==> config.mk <==
export PLATFORM = ihp-sg13g2
export DESIGN_NAME = clock_display_driver
export DESIGN_NICKNAME = d
export VERILOG_FILES = /design/src/rtl/clock_display_driver.sv
export SDC_FILE = /design/constraint.sdc
export NUM_CORES = 1
export LEC_CHECK = 0
export BUFFER_PORTS_ARGS = -buffer_cell sg13g2_buf_2
export CORE_MARGIN = 24
export CORE_UTILIZATION = 35
export CTS_BUF_LIST = sg13g2_buf_4
export CTS_CLUSTER_DIAMETER = 60
export CTS_CLUSTER_SIZE = 6
export DETAILED_ROUTE_END_ITERATION = 12
export PLACE_DENSITY = 0.62
export RECOVER_POWER = 100
export SLEW_MARGIN = 20
export SYNTH_ARGS = -nofsm -noshare
export SYNTH_HDL_FRONTEND = slang
export SYNTH_SLANG_ARGS = --single-unit
export TNS_END_PERCENT = 1
==> constraint.sdc <==
create_clock -name clk -period 3.6 [get_ports clk]
set_input_delay 0 -clock clk [delete_from_list [all_inputs] [get_ports clk]]
set_output_delay 0 -clock clk [all_outputs]
set_load 0.05 [all_outputs]
==> src/rtl/clock_display_driver.sv <==
// Six-digit HH:MM:SS multiplexed 7-segment driver with per-frame snapshot.
// clk/rst (async, active-high); sec/min/hr/mode12 time in; blank_en dark;
// an one-hot digit, seg a..g, dp colon, pm indicator (all registered).
module clock_display_driver #(
  parameter int unsigned SCAN_DIV = 4
) (
  input  logic       clk,
  input  logic       rst,
  input  logic [5:0] sec,
  input  logic [5:0] min,
  input  logic [4:0] hr,
  input  logic       mode12,
  input  logic       blank_en,
  output logic [5:0] an,
  output logic [6:0] seg,
  output logic       dp,
  output logic       pm
);

  localparam int unsigned CW = $clog2(SCAN_DIV);
  localparam logic [CW-1:0] DIV_LAST = CW'(SCAN_DIV - 1);
  localparam logic [2:0] IDX_LAST = 3'd5;

  localparam logic [6:0] SEG_DASH = 7'h40;
  localparam logic [6:0] SEG_OFF = 7'h00;

  typedef struct packed {
    logic [5:0] sec;
    logic [5:0] min;
    logic [4:0] hr;
    logic       mode12;
  } snap_t;

  logic [CW-1:0] div_cnt;
  logic [2:0]    idx;
  snap_t         snap;
  logic          adv;
  logic          wrap;

  logic [4:0] h12;
  logic [4:0] hsel;
  logic [7:0] hr_bcd;
  logic [7:0] min_bcd;
  logic [7:0] sec_bcd;
  logic       valid;
  logic       tens_dark;

  logic [3:0] digit;
  logic       dark;
  logic [5:0] an_nxt;
  logic [6:0] seg_nxt;
  logic       dp_nxt;
  logic       pm_nxt;

  function automatic logic [6:0] enc7(
    input logic [3:0] d
  );
    logic [6:0] s;
    unique case (d)
      4'd0:    s = 7'h3F;
      4'd1:    s = 7'h06;
      4'd2:    s = 7'h5B;
      4'd3:    s = 7'h4F;
      4'd4:    s = 7'h66;
      4'd5:    s = 7'h6D;
      4'd6:    s = 7'h7D;
      4'd7:    s = 7'h07;
      4'd8:    s = 7'h7F;
      4'd9:    s = 7'h6F;
      default: s = SEG_OFF;
    endcase
    return s;
  endfunction

  // Split 0..59 into {tens, units}.
  function automatic logic [7:0] to_bcd(
    input logic [5:0] v
  );
    logic [3:0] t;
    logic [3:0] u;
    if (v >= 6'd50) begin
      t = 4'd5;
      u = 4'(v - 6'd50);
    end else if (v >= 6'd40) begin
      t = 4'd4;
      u = 4'(v - 6'd40);
    end else if (v >= 6'd30) begin
      t = 4'd3;
      u = 4'(v - 6'd30);
    end else if (v >= 6'd20) begin
      t = 4'd2;
      u = 4'(v - 6'd20);
    end else if (v >= 6'd10) begin
      t = 4'd1;
      u = 4'(v - 6'd10);
    end else begin
      t = 4'd0;
      u = v[3:0];
    end
    return {t, u};
  endfunction

  assign adv  = (div_cnt == DIV_LAST);
  assign wrap = adv && (idx == IDX_LAST);

  // Index resets to the last digit so the first advance wraps to 0
  // and captures a fresh snapshot for the first real frame.
  always_ff @(posedge clk or posedge rst) begin
    if (rst) begin
      div_cnt <= '0;
      idx     <= IDX_LAST;
      snap    <= '0;
    end else begin
      if (adv) begin
        div_cnt <= '0;
        if (idx == IDX_LAST) begin
          idx <= 3'd0;
        end else begin
          idx <= idx + 3'd1;
        end
      end else begin
        div_cnt <= div_cnt + CW'(1);
      end
      if (wrap) begin
        snap <= '{
          sec:    sec,
          min:    min,
          hr:     hr,
          mode12: mode12
        };
      end
    end
  end

  // Hour conversion: 0 -> 12, 13..23 -> 1..11.
  always_comb begin
    h12 = snap.hr;
    if (snap.hr == 5'd0) begin
      h12 = 5'd12;
    end else if (snap.hr > 5'd12) begin
      h12 = snap.hr - 5'd12;
    end
  end

  assign hsel    = snap.mode12 ? h12 : snap.hr;
  assign hr_bcd  = to_bcd({1'b0, hsel});
  assign min_bcd = to_bcd(snap.min);
  assign sec_bcd = to_bcd(snap.sec);

  assign valid = (snap.sec <= 6'd59)
              && (snap.min <= 6'd59)
              && (snap.hr  <= 5'd23);

  assign tens_dark = snap.mode12
                  && (hr_bcd[7:4] == 4'd0);

  always_comb begin
    digit  = 4'd0;
    dark   = 1'b0;
    an_nxt = 6'b000000;
    unique case (idx)
      3'd0: begin
        digit  = hr_bcd[7:4];
        dark   = tens_dark;
        an_nxt = 6'b000001;
      end
      3'd1: begin
        digit  = hr_bcd[3:0];
        an_nxt = 6'b000010;
      end
      3'd2: begin
        digit  = min_bcd[7:4];
        an_nxt = 6'b000100;
      end
      3'd3: begin
        digit  = min_bcd[3:0];
        an_nxt = 6'b001000;
      end
      3'd4: begin
        digit  = sec_bcd[7:4];
        an_nxt = 6'b010000;
      end
      3'd5: begin
        digit  = sec_bcd[3:0];
        an_nxt = 6'b100000;
      end
      default: begin
        digit  = 4'd0;
        an_nxt = 6'b000000;
      end
    endcase
  end

  always_comb begin
    seg_nxt = enc7(digit);
    if (!valid) begin
      seg_nxt = SEG_DASH;
    end else if (dark) begin
      seg_nxt = SEG_OFF;
    end
  end

  // Colon lights on the hour/minute units digits on even seconds.
  assign dp_nxt = valid
               && !snap.sec[0]
               && ((idx == 3'd1) || (idx == 3'd3));

  assign pm_nxt = valid
               && snap.mode12
               && (snap.hr >= 5'd12);

  always_ff @(posedge clk or posedge rst) begin
    if (rst) begin
      an  <= '0;
      seg <= '0;
      dp  <= 1'b0;
      pm  <= 1'b0;
    end else begin
      pm <= pm_nxt;
      if (blank_en) begin
        an  <= '0;
        seg <= '0;
        dp  <= 1'b0;
      end else begin
        an  <= an_nxt;
        seg <= seg_nxt;
        dp  <= dp_nxt;
      end
    end
  end

endmodule

# [Word level (Yosys, flattened, before mapping)]
# Memories as Yosys holds them, arrays and structs flattened.
# Cells that the tools add are included.
[word_totals] memories=1 inputBits=21 rom_bits=112 out_inout_bits=15 register_bits=38
[mem_list] name="(no name shown)" words=16 word_bits=7 read_ports=1 rd_ports_with_merged_regs=0 write_ports=0 line="59" text="unique case (d)"
[op_classes] addsub=16 eq_ne=6 mux=39 n_reduce_logical=13 n_lt_le_gt_ge=18
[op_table] operator="$mux W4" n=13
[op_table] operator="$pmux W6 S6" n=1
[op_table] operator="$sub A4 B4 Y4 const B" n=8
[op_table] operator="$ge A6 B5 Y1 const B" n=4
[op_table] operator="$ge A6 B6 Y1 const B" n=4
[op_table] operator="$pmux W4 S6" n=1
[op_table] operator="$mux W7" n=3
[op_table] operator="$mux W3" n=5
[op_table] operator="$mux W5" n=3
[op_table] operator="$mux W2" n=7
[op_table] operator="$ge A6 B4 Y1 const B" n=2
[op_table] operator="$le A6 B6 Y1 const B" n=2
[op_table] operator="$sub A4 B3 Y4 const B" n=3
[op_table] operator="$ge A5 B4 Y1 const B" n=2
[op_table] operator="$ge A5 B5 Y1 const B" n=2
[op_table] operator="$logic_and A1 B1 Y1" n=8
[op_table] operator="$sub A4 B2 Y4 const B" n=2
[op_table] operator="$eq A3 B2 Y1 const B" n=2
[op_table] operator="$eq A3 B3 Y1 const B" n=2
[op_table] operator="$mux W6" n=1
[op_table] operator="$gt A5 B4 Y1 const B" n=1
[op_table] operator="$le A5 B5 Y1 const B" n=1
[op_table] operator="$logic_not A5 Y1" n=1
[op_table] operator="$mux W1" n=5
[op_table] operator="9 further kinds" n=9

# [Logic depth before layout (Yosys ltp)]
# Gate-level depths: netlist of run 1.
[depth] word_depth=14 depth_mapped=9

# [Worst setup path before layout of run 1]
# OpenSTA, ideal clock, no wires.
[synth_path] kind="reg-to-reg" from="reg snap[8] (netlist name)" to="reg seg[5]" arrival_time_ns=1.198 path_slack_ns=2.264 path_buffers=1 path_stages_with_launch=10 setup_time_ns=0.138 required_time_ns=3.462 period_less_slack_ns=1.336 cell_sequence="dfrbpq_1 -> buf_16 -> nand2b_2 -> xnor2_1 -> nor3_2 -> or4_1 -> nand4_1 -> nor2_2 -> a21oi_1 -> a221oi_1"
[synth_via] elab_chain_len=11
[synth_lines] item="from (decl)" line="36" text="snap_t snap;"
[synth_lines] item="from (signal assigned)" line="125" text="snap <= '{"
[synth_lines] item="$ge A6 B4 Y1 or $sub A4 B4 Y4 (tied branches)" line="93, 95"
[synth_lines] item="$mux W4 or $mux W1 (tied branches)" line="93" text="end else if (v >= 6'd10) begin"
[synth_lines] item="$mux W4 or $mux W2 (tied branches)" line="90" text="end else if (v >= 6'd20) begin"
[synth_lines] item="$mux W4 or $mux W2 (tied branches)" line="87" text="end else if (v >= 6'd30) begin"
[synth_lines] item="$mux W4 or $mux W3 (tied branches)" line="84" text="end else if (v >= 6'd40) begin"
[synth_lines] item="$mux W4 or $mux W3 (tied branches)" line="81" text="if (v >= 6'd50) begin"
[synth_lines] item="$pmux W4 S6" line="161" text="unique case (idx)"
[synth_lines] item="$mem_v2 Z16 W7"
[synth_lines] item="$mux W7" line="198" text="end else if (dark) begin"
[synth_lines] item="$mux W7 *" line="196" text="if (!valid) begin"
[synth_lines] item="$mux W7 *" line="220" text="if (blank_en) begin"
[synth_lines] item="to (signal assigned)" line="226" text="seg <= seg_nxt;"
[synth_lines] item="to (decl)" line="15" text="output logic [6:0] seg,"
# Every way passes the cells marked *; elsewhere a longest branch is shown, timed or not.
# A chain may end at the register's enable or synchronous reset.

# [Final worst setup path of run 1]
[layout_path] from="reg snap[4] (netlist name)" to="reg seg[3]"
[layout_via] elab_chain_len=14
[layout_lines] item="branches (longest 12 deep; another with $mem_v2 Z16 W7)"
[layout_lines] item="$mux W7 *" line="196"
[layout_lines] item="$mux W7 *" line="220"
# Every way passes the cells marked *.

==> summary.md, run 1 <==
| Metric | Value |
|---|---|
| DRT antenna net count | 0 |
| H-tree levels | 3 |
| Initial antenna violation count | 0 |
| RD Place Congestion | a little under 0.5 |
| Via-to-Cell Ratio | between 6 and 7 |
| Switching Share | between 10% and 20% |
| Post-Syn Area | 0.00458 sq mm |
| #FFs+latches synth | 38 |
| Critical Path Start Type | flop |
| Largest net degree at the start of global routing | 9 |
| Final min period | between 1.5 and 2 ns |
| VDD IR max | between 0.0015 and 0.002 V |
| IO Count | 36 |
| Filler cells | ~800 |
| Remaining DRCs | 0 |
| CTS tree | built |
| Clock root buffer | buf_4 |
| DRT iter0 DRCs | between 200 and 250 |
| Setup TNS | 0 ns |
| Final period util | around half |
| Hold slack final | between 0.03 and 0.04 ns |
| Seq pwr share | around 65% |
| First-pass GRT wire length | roughly 14000 um |
| Area grow syn2layout | 14.4% |
| Post-synth cell types | 34 |
| Drt first pass iters | 4 |
| Setup-failing EPs final | 0 |
| Critical Path RT | about 3.7 ns |
| Most common cell in the netlist | dfrbpq_1 |
| Switching power | between 150 and 200 uW |
| # Post-CTS Setup Buffers | 0 |
| Input/output buffers | 35 |
| CP max stage cell | nand4_1 |
| Mapped Nets | approximately 330 |
| Sequential Area | 0.00186 sq mm |
| Avg Inst Size Synth | 14.9 sq um |
| Share of the synthesized area in the top cell type | just over 40% |
| Worst slew pin tran | roughly 0.36 ns |
| Via count | roughly 2300 |
| Max Clk Rate | roughly 550 MHz |
| CTS max path bufs | 2 |
| Tap Count | 0 |
| Die Y | ~160 um |
| Fin. Hold Viols | 0 |
| Outcome | finished clean |
| Worst rel slew slack | ~85% |
| Overflow after GRT | 0 |
| Initial Util | between 30% and 40% |
| FP Rows | 29 |
| Hpwl dp | 6860 um |
| Area leader, netlist | dfrbpq_1 |
| Worst Path Arrival | 1.90 ns |
| Area occupied by multi-input gates | between 0.002 and 0.0025 sq mm |
| Pint | around 730 uW |
| Commonest cells post-synth | dfrbpq_1 (38), o21ai_1 (34), nor2_1 (28), nand2_1 (21), nand2b_1 (20) |
| Non-filler cells, final | 379 |
| Warnings from Yosys | 1 |
| Power density cells | about 170 mW/mm^2 |
| Clock Latency Late Sink | 0.23 ns |
| Setup WS post-layout | between 1.5 and 2 ns |
| Post-Synthesis Cells | just over 300 |
| Placed Cells | 350 |
| Delay-heaviest family, CP | simple AND/OR/NAND/NOR gates |
| Final Util | 41.8% |
| Top cells by area, synth | dfrbpq_1 (41%), o21ai_1 (6.7%), mux2_1 (6.3%) |
| Overall Global Routing Usage | 4.71% |
| Top fanout value on the critical path | 8 |
| CTS Sinks | 38 |
| Die X-Extent | 162 um |
| CP Buf/Inv Count | 3 |
| Combinational Power Share | approximately 14% |
| Crit. End Element | flop |
| Hold Path Class | in -> async |
| Vias in the first global route | 2335 |
| Leak | about 480 nW |
| Cell area after layout | 0.00524 sq mm |
| Fin nets | 400 |
| # diodes | 0 |
| Core footprint | ~0.013 sq mm |
| Area of the die | 0.0264 sq mm |
| Max-slew violation count | 0 |
| Crit Path Class | reg -> reg |
| Cts bufs inserted | 9 |
| Max-Cap Viols | 0 |
| Share of cells above drive strength 1 | 8.97% |
| Max-fanout violation count | 0 |
| Crit-path cells | buf_1 > buf_1 > nand2_1 > mux2_1 > a221oi_1 > or2_1 > nand4_1 > inv_1 > nor2_1 > a221oi_1 |
| Wire length per cell | between 20 and 25 um |
| DRT Wirelength | 8640 um |
| Post-Route Skew | 0.00253 ns |
| Placed Area | 0.00483 sq mm |
| CP peak stage delay | about 0.29 ns |
| Top_reg_cell synth | dfrbpq_1 |
| Pre-CTS WS | roughly 1.8 ns |
| Overall Power | a little over 900 uW |
| Sequential fraction of the synthesis area | around two fifths |
| Reg clk slew, reported paths | approximately 0.04 ns |
| RSZ-0062 raised after global routing | false |
| Clock group share of total power | about 20% |
[flip-flops by register name, summed over array words and instances, names as in the netlist]
| name | flops |
|---|---|
| idx | 3 |
| seg | 7 |
| div_cnt | 2 |
| pm | 1 |
| dp | 1 |
| snap | 18 |
| an | 6 |
[cells in the final DEF (no fill, tap or decap), drive strengths merged, types with 9 or more instances in the layout]
cell type,instances
buf,74
dfrbpq,38
o21ai,34
nor2,29
nand2,21
nand2b,21
dlygate4sd3,18
inv,18
a21oi,17
mux2,16
nor2b,13
nor3,12
a221oi,10
or2,9
nand3,9
[path summary, 6_finish.rpt]
path                       depth (start not counted)  slack [ns]            startpoint                   end
max in group asynchronous                          5        2.82                   rst  div_cnt[1]$_DFF_PP0_
min                                                2        0.04                   rst      seg[4]$_DFF_PP0_
min in group clk                                   3        0.06              blank_en      seg[0]$_DFF_PP0_
max                                               10        1.78   snap[4]$_DFFE_PP0P_      seg[3]$_DFF_PP0_
max reg2reg                                       10        1.78   snap[4]$_DFFE_PP0P_      seg[3]$_DFF_PP0_
min reg2reg                                        1        0.27  div_cnt[1]$_DFF_PP0_  div_cnt[1]$_DFF_PP0_
[layout make-up]
type	count	area share [%]
flip-flops and latches	38	35.6
repair buffers	83	15.3
multi-input cells	231	44.7
clock buffers	9	2.49
clock inverters	2	0.208
inverters	16	1.77
[per-layer routing]
layer   up-vias  GRT usage, %  routed length (um)
Metal5        -             0                  18
Metal3       54          7.58                3990
Metal4        2             0                 313
Metal1     1232             -                   -
Metal2     1004          11.7                4330
[logic make-up after synthesis]
group | count (synthesis) | synth area share, %
AO/OA/AOI/OAI | 69 | 15.3
XOR/XNOR | 8 | 2.54
buffers and inverters | 38 | 8.24
flip-flops | 38 | 40.7
multiplexers | 16 | 6.34
AND/OR/NAND/NOR | 138 | 26.9
[repair_timing]
item                      CTS  global route
hold endpoints to repair   18             0
hold buffers               18             0
resized for setup           0             0
[power groups by stage]
stage               combinational, mW  clock, mW  sequential [mW]
detailed placement              0.121          0            0.598
finish                          0.130      0.185            0.592
global route                    0.144      0.211            0.593
global placement                0.120          0            0.597
CTS                             0.133      0.193            0.592
floorplan                      0.0811          0            0.610
Note: power is estimated with default switching activity, not from simulation.
==> inputs of run 2 (changes only) <==
==> constraint.sdc (replaced) <==
create_clock -name clk -period 1.75 [get_ports clk]
set_input_delay 0 -clock clk [delete_from_list [all_inputs] [get_ports clk]]
set_output_delay 0 -clock clk [all_outputs]
set_load 0.05 [all_outputs]
==> run 2 against run 1 <==
  * Clock power rose by 110%
  * Critical path type unchanged
  * First-iteration DRC count decreased by 26%
  * Cell area is 1.5% higher
  * Register-to-register slack got worse by 1.6 ns
  * Worst hold slack improved by 0.018 ns
==> summary.md, run 2 (synthesized netlist as in run 1, its figures left out) <==
| Metric | Value |
|---|---|
| Outcome | finished clean |
| CTS Sinks | 38 (unchanged) |
| Clock root buffer | buf_4 |
| Pint | 1.51 mW (+110%) |
| H-tree levels | 3 (unchanged) |
| Tap Count | 0 (unchanged) |
| Via count | 2311 (+0.83%) |
| Area grow syn2layout | 16.1% |
| Post-CTS resize count | 0 (unchanged) |
| Max FFs per register | 18 (unchanged) |
| Metal4 GRT Util | 0% (unchanged) |
| Fin. Hold Viols | 0 (unchanged) |
| Final min period | 1.55 ns (-0.262 ns) |
| Die Y | 162 um (unchanged) |
| Wire length per cell | 22.4 um (-1.8%) |
| Cell area after layout | 0.00532 sq mm (+1.5%) |
| Setup crit end | seg[4]$_DFF_PP0_ |
| Leak | 471 nW (-0.98%) |
| GRT busiest layer | Metal2 |
| R2r setup slk | 0.20 ns (-1.59 ns) |
| Critical Path Start Type | flop |
| Seq pwr share | 65.1% (about the same) |
| Clock Latency Late Sink | 0.23 ns (about the same) |
| Worst rel slew slack | 89.5% (+4.0 points) |
| Fin nets | 411 (+2.8%) |
| Reg clk slew, reported paths | 0.04 ns (about the same) |
| Max Clk Rate | 643 MHz (+17%) |
| Crit-path cells | buf_1 > and2_1 > o21ai_1 > nand4_1 > nand3_1 > nand4_1 > buf_1 > nor2_2 > buf_1 > a21oi_1 > and2_1 |
| Switching power | 363 uW (+110%) |
| # diodes | 0 (unchanged) |
| Metal3 GRT Util | 7.81% (+0.23 points) |
| Pre-CTS WS | 0.183 ns (-1.62 ns) |
| Max-Cap Viols | 0 (unchanged) |
| Placed Area | 0.00489 sq mm (+1.4%) |
| RSZ-0062 raised after global routing | false |
| CTS tree | built |
| Top Registers | snap (18), seg (7), an (6) |
| Vias in the first global route | 2428 (+4.0%) |
| Post-Route Skew | 0.00325 ns (+0.000721 ns) |
| GR Metal2 Demand/Resource | 11.4% (-0.27 points) |
| CP max stage cell | dfrbpq_1 |
| CP startpoint | snap[4]$_DFFE_PP0P_ |
| Non-filler cells, final | 390 (+2.9%) |
| Critical R2R Launch | snap[4]$_DFFE_PP0P_ |
| Initial Util | 36.6% (unchanged) |
| Critical path depth | 11 (+1) |
| DRT antenna net count | 0 (unchanged) |
| RD Place Congestion | 0.490 (about the same) |
| Setup TNS | 0 ns (unchanged) |
| Drt first pass iters | 4 (unchanged) |
| CP peak stage delay | 0.24 ns (-0.05 ns) |
| Remaining DRCs | 0 (unchanged) |
| Initial antenna violation count | 0 (unchanged) |
| Cell mode on critical path | buf_1 |
| Top fanout value on the critical path | 8 (unchanged) |
| IO Count | 36 (unchanged) |
| Delay-heaviest family, CP | simple AND/OR/NAND/NOR gates |
| Die X-Extent | 162 um (unchanged) |
| Switching Share | 19.4% (+0.28 points) |
| Final period util | 88.8% (+38 points) |
| Crit. End Element | flop |
| Most common cell after layout, fill and taps aside | buf_1 |
| Placed Cells | 359 (+2.6%) |
| FP Rows | 29 (unchanged) |
| Power density cells | 352 mW/mm^2 (+100%) |
| Input/output buffers | 35 (unchanged) |
| Hpwl dp | 6910 um (+0.81%) |
| Combinational Power Share | 14.3% (about the same) |
| FF-to-FF path depth | 11 (+1) |
| Worst hold stages | 3 |
| Max-fanout violation count | 0 (unchanged) |
| Setup WS post-layout | 0.196 ns (-1.59 ns) |
| DRT Wirelength | 8740 um (+1.1%) |
| Worst Path Arrival | 1.67 ns (-0.23 ns) |
| Hold Path Class | in -> reg |
| Share of cells above drive strength 1 | 8.72% (-0.25 points) |
| VDD IR max | 0.00337 V (+110%) |
| Worst slew pin tran | 0.264 ns (-0.100 ns) |
| Largest Register | snap |
| Largest net degree at the start of global routing | 9 (unchanged) |
| Critical R2R Capture | seg[4]$_DFF_PP0_ |
| Cts bufs inserted | 9 (unchanged) |
| Overflow after GRT | 0 (unchanged) |
| Max-slew violation count | 0 (unchanged) |
| Via-to-Cell Ratio | 5.93 (-2.0%) |
| Clock group share of total power | 20.6% (+0.2 points) |
| Sequential Area | 0.00186 sq mm (unchanged) |
| Most frequent cells in the layout | buf_1 (56), dfrbpq_1 (38), o21ai_1 (34) |
| Critical Path RT | 1.87 ns (-1.82 ns) |
| Filler cells | 804 (+0.25%) |
| CP Buf/Inv Count | 3 (unchanged) |
| First-pass GRT wire length | 14200 um (+0.57%) |
| Crit Path Class | reg -> reg |
| DRT iter0 DRCs | 183 (-26%) |
| Overall Global Routing Usage | 4.71% (about the same) |
| Core footprint | 0.0125 sq mm (unchanged) |
| CTS max path bufs | 2 (unchanged) |
| Area occupied by multi-input gates | 0.00234 sq mm (unchanged) |
| Area of the die | 0.0264 sq mm (unchanged) |
| Setup-failing EPs final | 0 (unchanged) |
## run 2: power groups by stage
stage / logic, mW / registers [mW] / clock network, mW
after CTS: 0.273 / 1.22 / 0.403
final: 0.268 / 1.22 / 0.385
after global placement: 0.245 / 1.23 / 0
after floorplan: 0.167 / 1.26 / 0
after global routing: 0.295 / 1.22 / 0.438
after detailed placement: 0.248 / 1.23 / 0
## run 2: layout make-up
class | instances | area share (%)
multi-input cells | 231 | 44.0
flip-flops and latches | 38 | 35.0
repair buffers | 94 | 16.6
clock buffers | 9 | 2.46
inverters | 16 | 1.74
clock inverters | 2 | 0.205
## run 2: per-stage QoR
step	hold slack [ns]	power, mW	utilization (%)
floorplan	0.0956	1.42	-
global placement	0.162	1.48	39.1
detailed placement	0.165	1.48	39.1
CTS	0.0507	1.90	42.6
global route	0.0543	1.96	42.5
finish	0.0579	1.87	42.5
## run 2: worst reg2reg max path: stages, from the launching register on
cell	delay [ns]
dfrbpq_1	0.24
buf_1	0.14
and2_1	0.16
o21ai_1	0.11
nand4_1	0.13
nand3_1	0.07
nand4_1	0.09
buf_1	0.11
nor2_2	0.13
buf_1	0.11
a21oi_1	0.06
and2_1	0.08
## run 2: metal layers
| metal | up-vias | wire [um] |
|---|---|---|
| Metal1 | 1253 | - |
| Metal5 | - | 3 |
| Metal4 | 2 | 246 |
| Metal2 | 1012 | 4450 |
| Metal3 | 44 | 4040 |
## run 2: how the worst min path moves through the flow
stage	start	endpoint	slack, ns
floorplan	mode12	snap[0]$_DFFE_PP0P_	0.1
global placement	min[3]	snap[9]$_DFFE_PP0P_	0.16
detailed placement	sec[4]	snap[16]$_DFFE_PP0P_	0.16
CTS	blank_en	seg[0]$_DFF_PP0_	0.05
global route	blank_en	seg[0]$_DFF_PP0_	0.05
finish	blank_en	seg[0]$_DFF_PP0_	0.06
## run 2: timing repair
action,CTS,global route
endpoints found under the hold margin,18,0
setup endpoints to repair,0,3
hold buffers,18,0
setup buffers,0,2
==> inputs of run 3 (changes only) <==
--- a/config.mk
+++ b/config.mk
@@ -6,7 +6,7 @@
 export NUM_CORES = 1
 export LEC_CHECK = 0
 export BUFFER_PORTS_ARGS = -buffer_cell sg13g2_buf_2
-export CORE_MARGIN = 24
+export CORE_ASPECT_RATIO = 2
 export CORE_UTILIZATION = 35
 export CTS_BUF_LIST = sg13g2_buf_4
 export CTS_CLUSTER_DIAMETER = 60
==> run 3 against run 2 <==
  * Global-route usage increased by 1.6 points
  * Clock-buffer cell count unchanged
  * Non-clock buffer count increased by 3
  * Sequential share of layout area decreased by 0.25 points
  * Cell count increased by 0.77%
  * Critical path depth decreased by 1
  * Clock power increased by 2%
  * Worst setup slack got worse by 0.024 ns
  * Sequential power about the same
  * Sequential cell count unchanged
  * Worst hold slack improved by 0.013 ns
  * Critical path type unchanged
  * Largest power group unchanged
==> summary.md, run 3 (synthesized netlist as in run 1, its figures left out) <==
| Metric | Value |
|---|---|
| Outcome | finished clean |
| Wire length per cell | 25.1 um (+12%) |
| Placed Cells | 361 (+0.56%) |
| CTS max path bufs | 2 (unchanged) |
| Initial Util | 36.0% (-0.58 points) |
| Pre-CTS WS | 0.174 ns (-0.00929 ns) |
| Largest Register | snap |
| Reg clk slew, reported paths | 0.04 ns (about the same) |
| Setup TNS | 0 ns (unchanged) |
| Critical Path Start Type | flop |
| Area grow syn2layout | 17.0% |
| Post-Route Skew | 0.00936 ns (+0.00611 ns) |
| DRT iter0 DRCs | 130 (-29%) |
| VDD IR max | 0.00316 V (-6.3%) |
| Cell area after layout | 0.00535 sq mm (+0.72%) |
| Area of the die | 0.0228 sq mm (-14%) |
| Metal4 GRT Util | 0.125% (+0.12 points) |
| Max-Cap Viols | 0 (unchanged) |
| FP Rows | 42 (+45%) |
| Max Clk Rate | 634 MHz (-1.5%) |
| Filler cells | 849 (+5.6%) |
| Worst slew pin tran | 0.272 ns (+0.00821 ns) |
| Final period util | 90.2% (+1.4 points) |
| Setup-failing EPs final | 0 (unchanged) |
| Max-fanout violation count | 0 (unchanged) |
| Die X-Extent | 116 um (-29%) |
| Metal3 GRT Util | 6.72% (-1.1 points) |
| Vias in the first global route | 2318 (-4.5%) |
| Cts bufs inserted | 9 (unchanged) |
| Most frequent cells in the layout | buf_1 (54), dfrbpq_1 (38), o21ai_1 (34) |
| CP max stage cell | dfrbpq_1 |
| CTS Sinks | 38 (unchanged) |
| Fin nets | 414 (+0.73%) |
| RSZ-0062 raised after global routing | false |
| Clock Latency Late Sink | 0.24 ns (about the same) |
| Input/output buffers | 35 (unchanged) |
| Placed Area | 0.00494 sq mm (+0.89%) |
| DRT antenna net count | 0 (unchanged) |
| Overall Global Routing Usage | 6.27% (+1.6 points) |
| Top Registers | snap (18), seg (7), an (6) |
| Hold Path Class | in -> reg |
| Die Y | 197 um (+21%) |
| Remaining DRCs | 0 (unchanged) |
| Power density cells | 354 mW/mm^2 (+0.52%) |
| DRT Wirelength | 9850 um (+13%) |
| Crit Path Class | reg -> reg |
| Worst Path Arrival | 1.67 ns (about the same) |
| CTS tree | built |
| Core footprint | 0.0127 sq mm (+1.6%) |
| Max-slew violation count | 0 (unchanged) |
| Leak | 475 nW (+0.84%) |
| Crit. End Element | flop |
| Clock root buffer | buf_4 |
| First-pass GRT wire length | 15700 um (+11%) |
| IO Count | 36 (unchanged) |
| H-tree levels | 3 (unchanged) |
| Non-filler cells, final | 393 (+0.77%) |
| # diodes | 0 (unchanged) |
| Hpwl dp | 7810 um (+13%) |
| Largest net degree at the start of global routing | 9 (unchanged) |
| Crit-path cells | buf_2 > nor2_1 > o21ai_1 > nand4_1 > nand3_1 > nand4_1 > nor2_2 > buf_1 > nor2_1 > a221oi_1 |
| Via-to-Cell Ratio | 6.29 (+6.1%) |
| Via count | 2471 (+6.9%) |
| Worst rel slew slack | 89.1% (-0.33 points) |
| RD Place Congestion | 0.487 (-0.59%) |
| Final min period | 1.58 ns (+0.0244 ns) |
| Most common cell after layout, fill and taps aside | buf_1 |
| Share of cells above drive strength 1 | 10.2% (+1.5 points) |
| Tap Count | 0 (unchanged) |
| Initial antenna violation count | 0 (unchanged) |
| GRT busiest layer | Metal2 |
| Fin. Hold Viols | 0 (unchanged) |
| Max FFs per register | 18 (unchanged) |
| Top fanout value on the critical path | 8 (unchanged) |
| GR Metal2 Demand/Resource | 20.1% (+8.7 points) |
| Drt first pass iters | 4 (unchanged) |
| Setup WS post-layout | 0.172 ns (-0.0244 ns) |
| CP peak stage delay | 0.25 ns (about the same) |
| Overall Power | 1.90 mW (+1.2%) |
| Critical Path RT | 1.84 ns (-0.03 ns) |
| Overflow after GRT | 0 (unchanged) |
-- run 3: cell types whose count changed in the layout (fill, tap and decap cells not counted) --
| cell | before | now |
|---|---|---|
| buf_1 | 56 | 54 |
| buf_2 | 20 | 25 |
| nor3_2 | 1 | 2 |
| nor3_1 | 11 | 10 |
-- run 3: repair_timing --
action | CTS | global route
resized for setup | 0 | 1
setup buffers | 0 | 3
hold endpoints to repair | 18 | 0
endpoints found under the setup margin | 0 | 1
hold buffers | 18 | 0
-- run 3: report_power, final --
| group | internal [mW] | switching [mW] | total, mW |
|---|---|---|---|
| clock network | 0.192 | 0.201 | 0.394 |
| logic | 0.124 | 0.157 | 0.281 |
| registers | 1.20 | 0.0238 | 1.22 |
-- run 3: worst max-delay path, delay by kind of cell, from the launching register on --
family          cells  cell delay, ns
compound gates      2            0.23
buf+inv             2            0.27
flops               1            0.25
simple gates        6            0.71
-- run 3: path summary, 6_finish.rpt --
check                                             to  slack [ns]  depth (start not counted)                  from
worst min-delay path                seg[0]$_DFF_PP0_        0.07                          3              blank_en
worst max-delay path                seg[6]$_DFF_PP0_        0.17                         10   snap[3]$_DFFE_PP0P_
max in group asynchronous           seg[1]$_DFF_PP0_        1.13                          4                   rst
min in group asynchronous       snap[10]$_DFFE_PP0P_        0.12                          2                   rst
worst min register to register  div_cnt[1]$_DFF_PP0_        0.27                          1  div_cnt[1]$_DFF_PP0_
worst max register to register      seg[6]$_DFF_PP0_        0.17                         10   snap[3]$_DFFE_PP0P_
-- run 3: final cells by class --
class,instances,area (sq um),share of cell area (%)
Sequential cell,38,1860,34.8
Clock buffer,9,131,2.44
Inverter,16,92.5,1.73
Multi-Input combinational cell,231,2350,43.8
Timing Repair Buffer,97,913,17.0
Clock inverter,2,10.9,0.203
-- run 3: layer usage --
layer,routed length (um),vias up
Metal1,-,1265
Metal2,6350,1122
Metal3,2990,84
Metal4,506,0
Metal5,0,-
-- run 3: stage by stage --
step	hold WS [ns]	utilization, %
2_1_floorplan	0.0956	-
3_3_place_gp	0.162	38.8
3_5_place_dp	0.165	38.8
4_1_cts	0.0387	42.2
5_1_grt	0.0526	42.1
6_report	0.0709	42.1
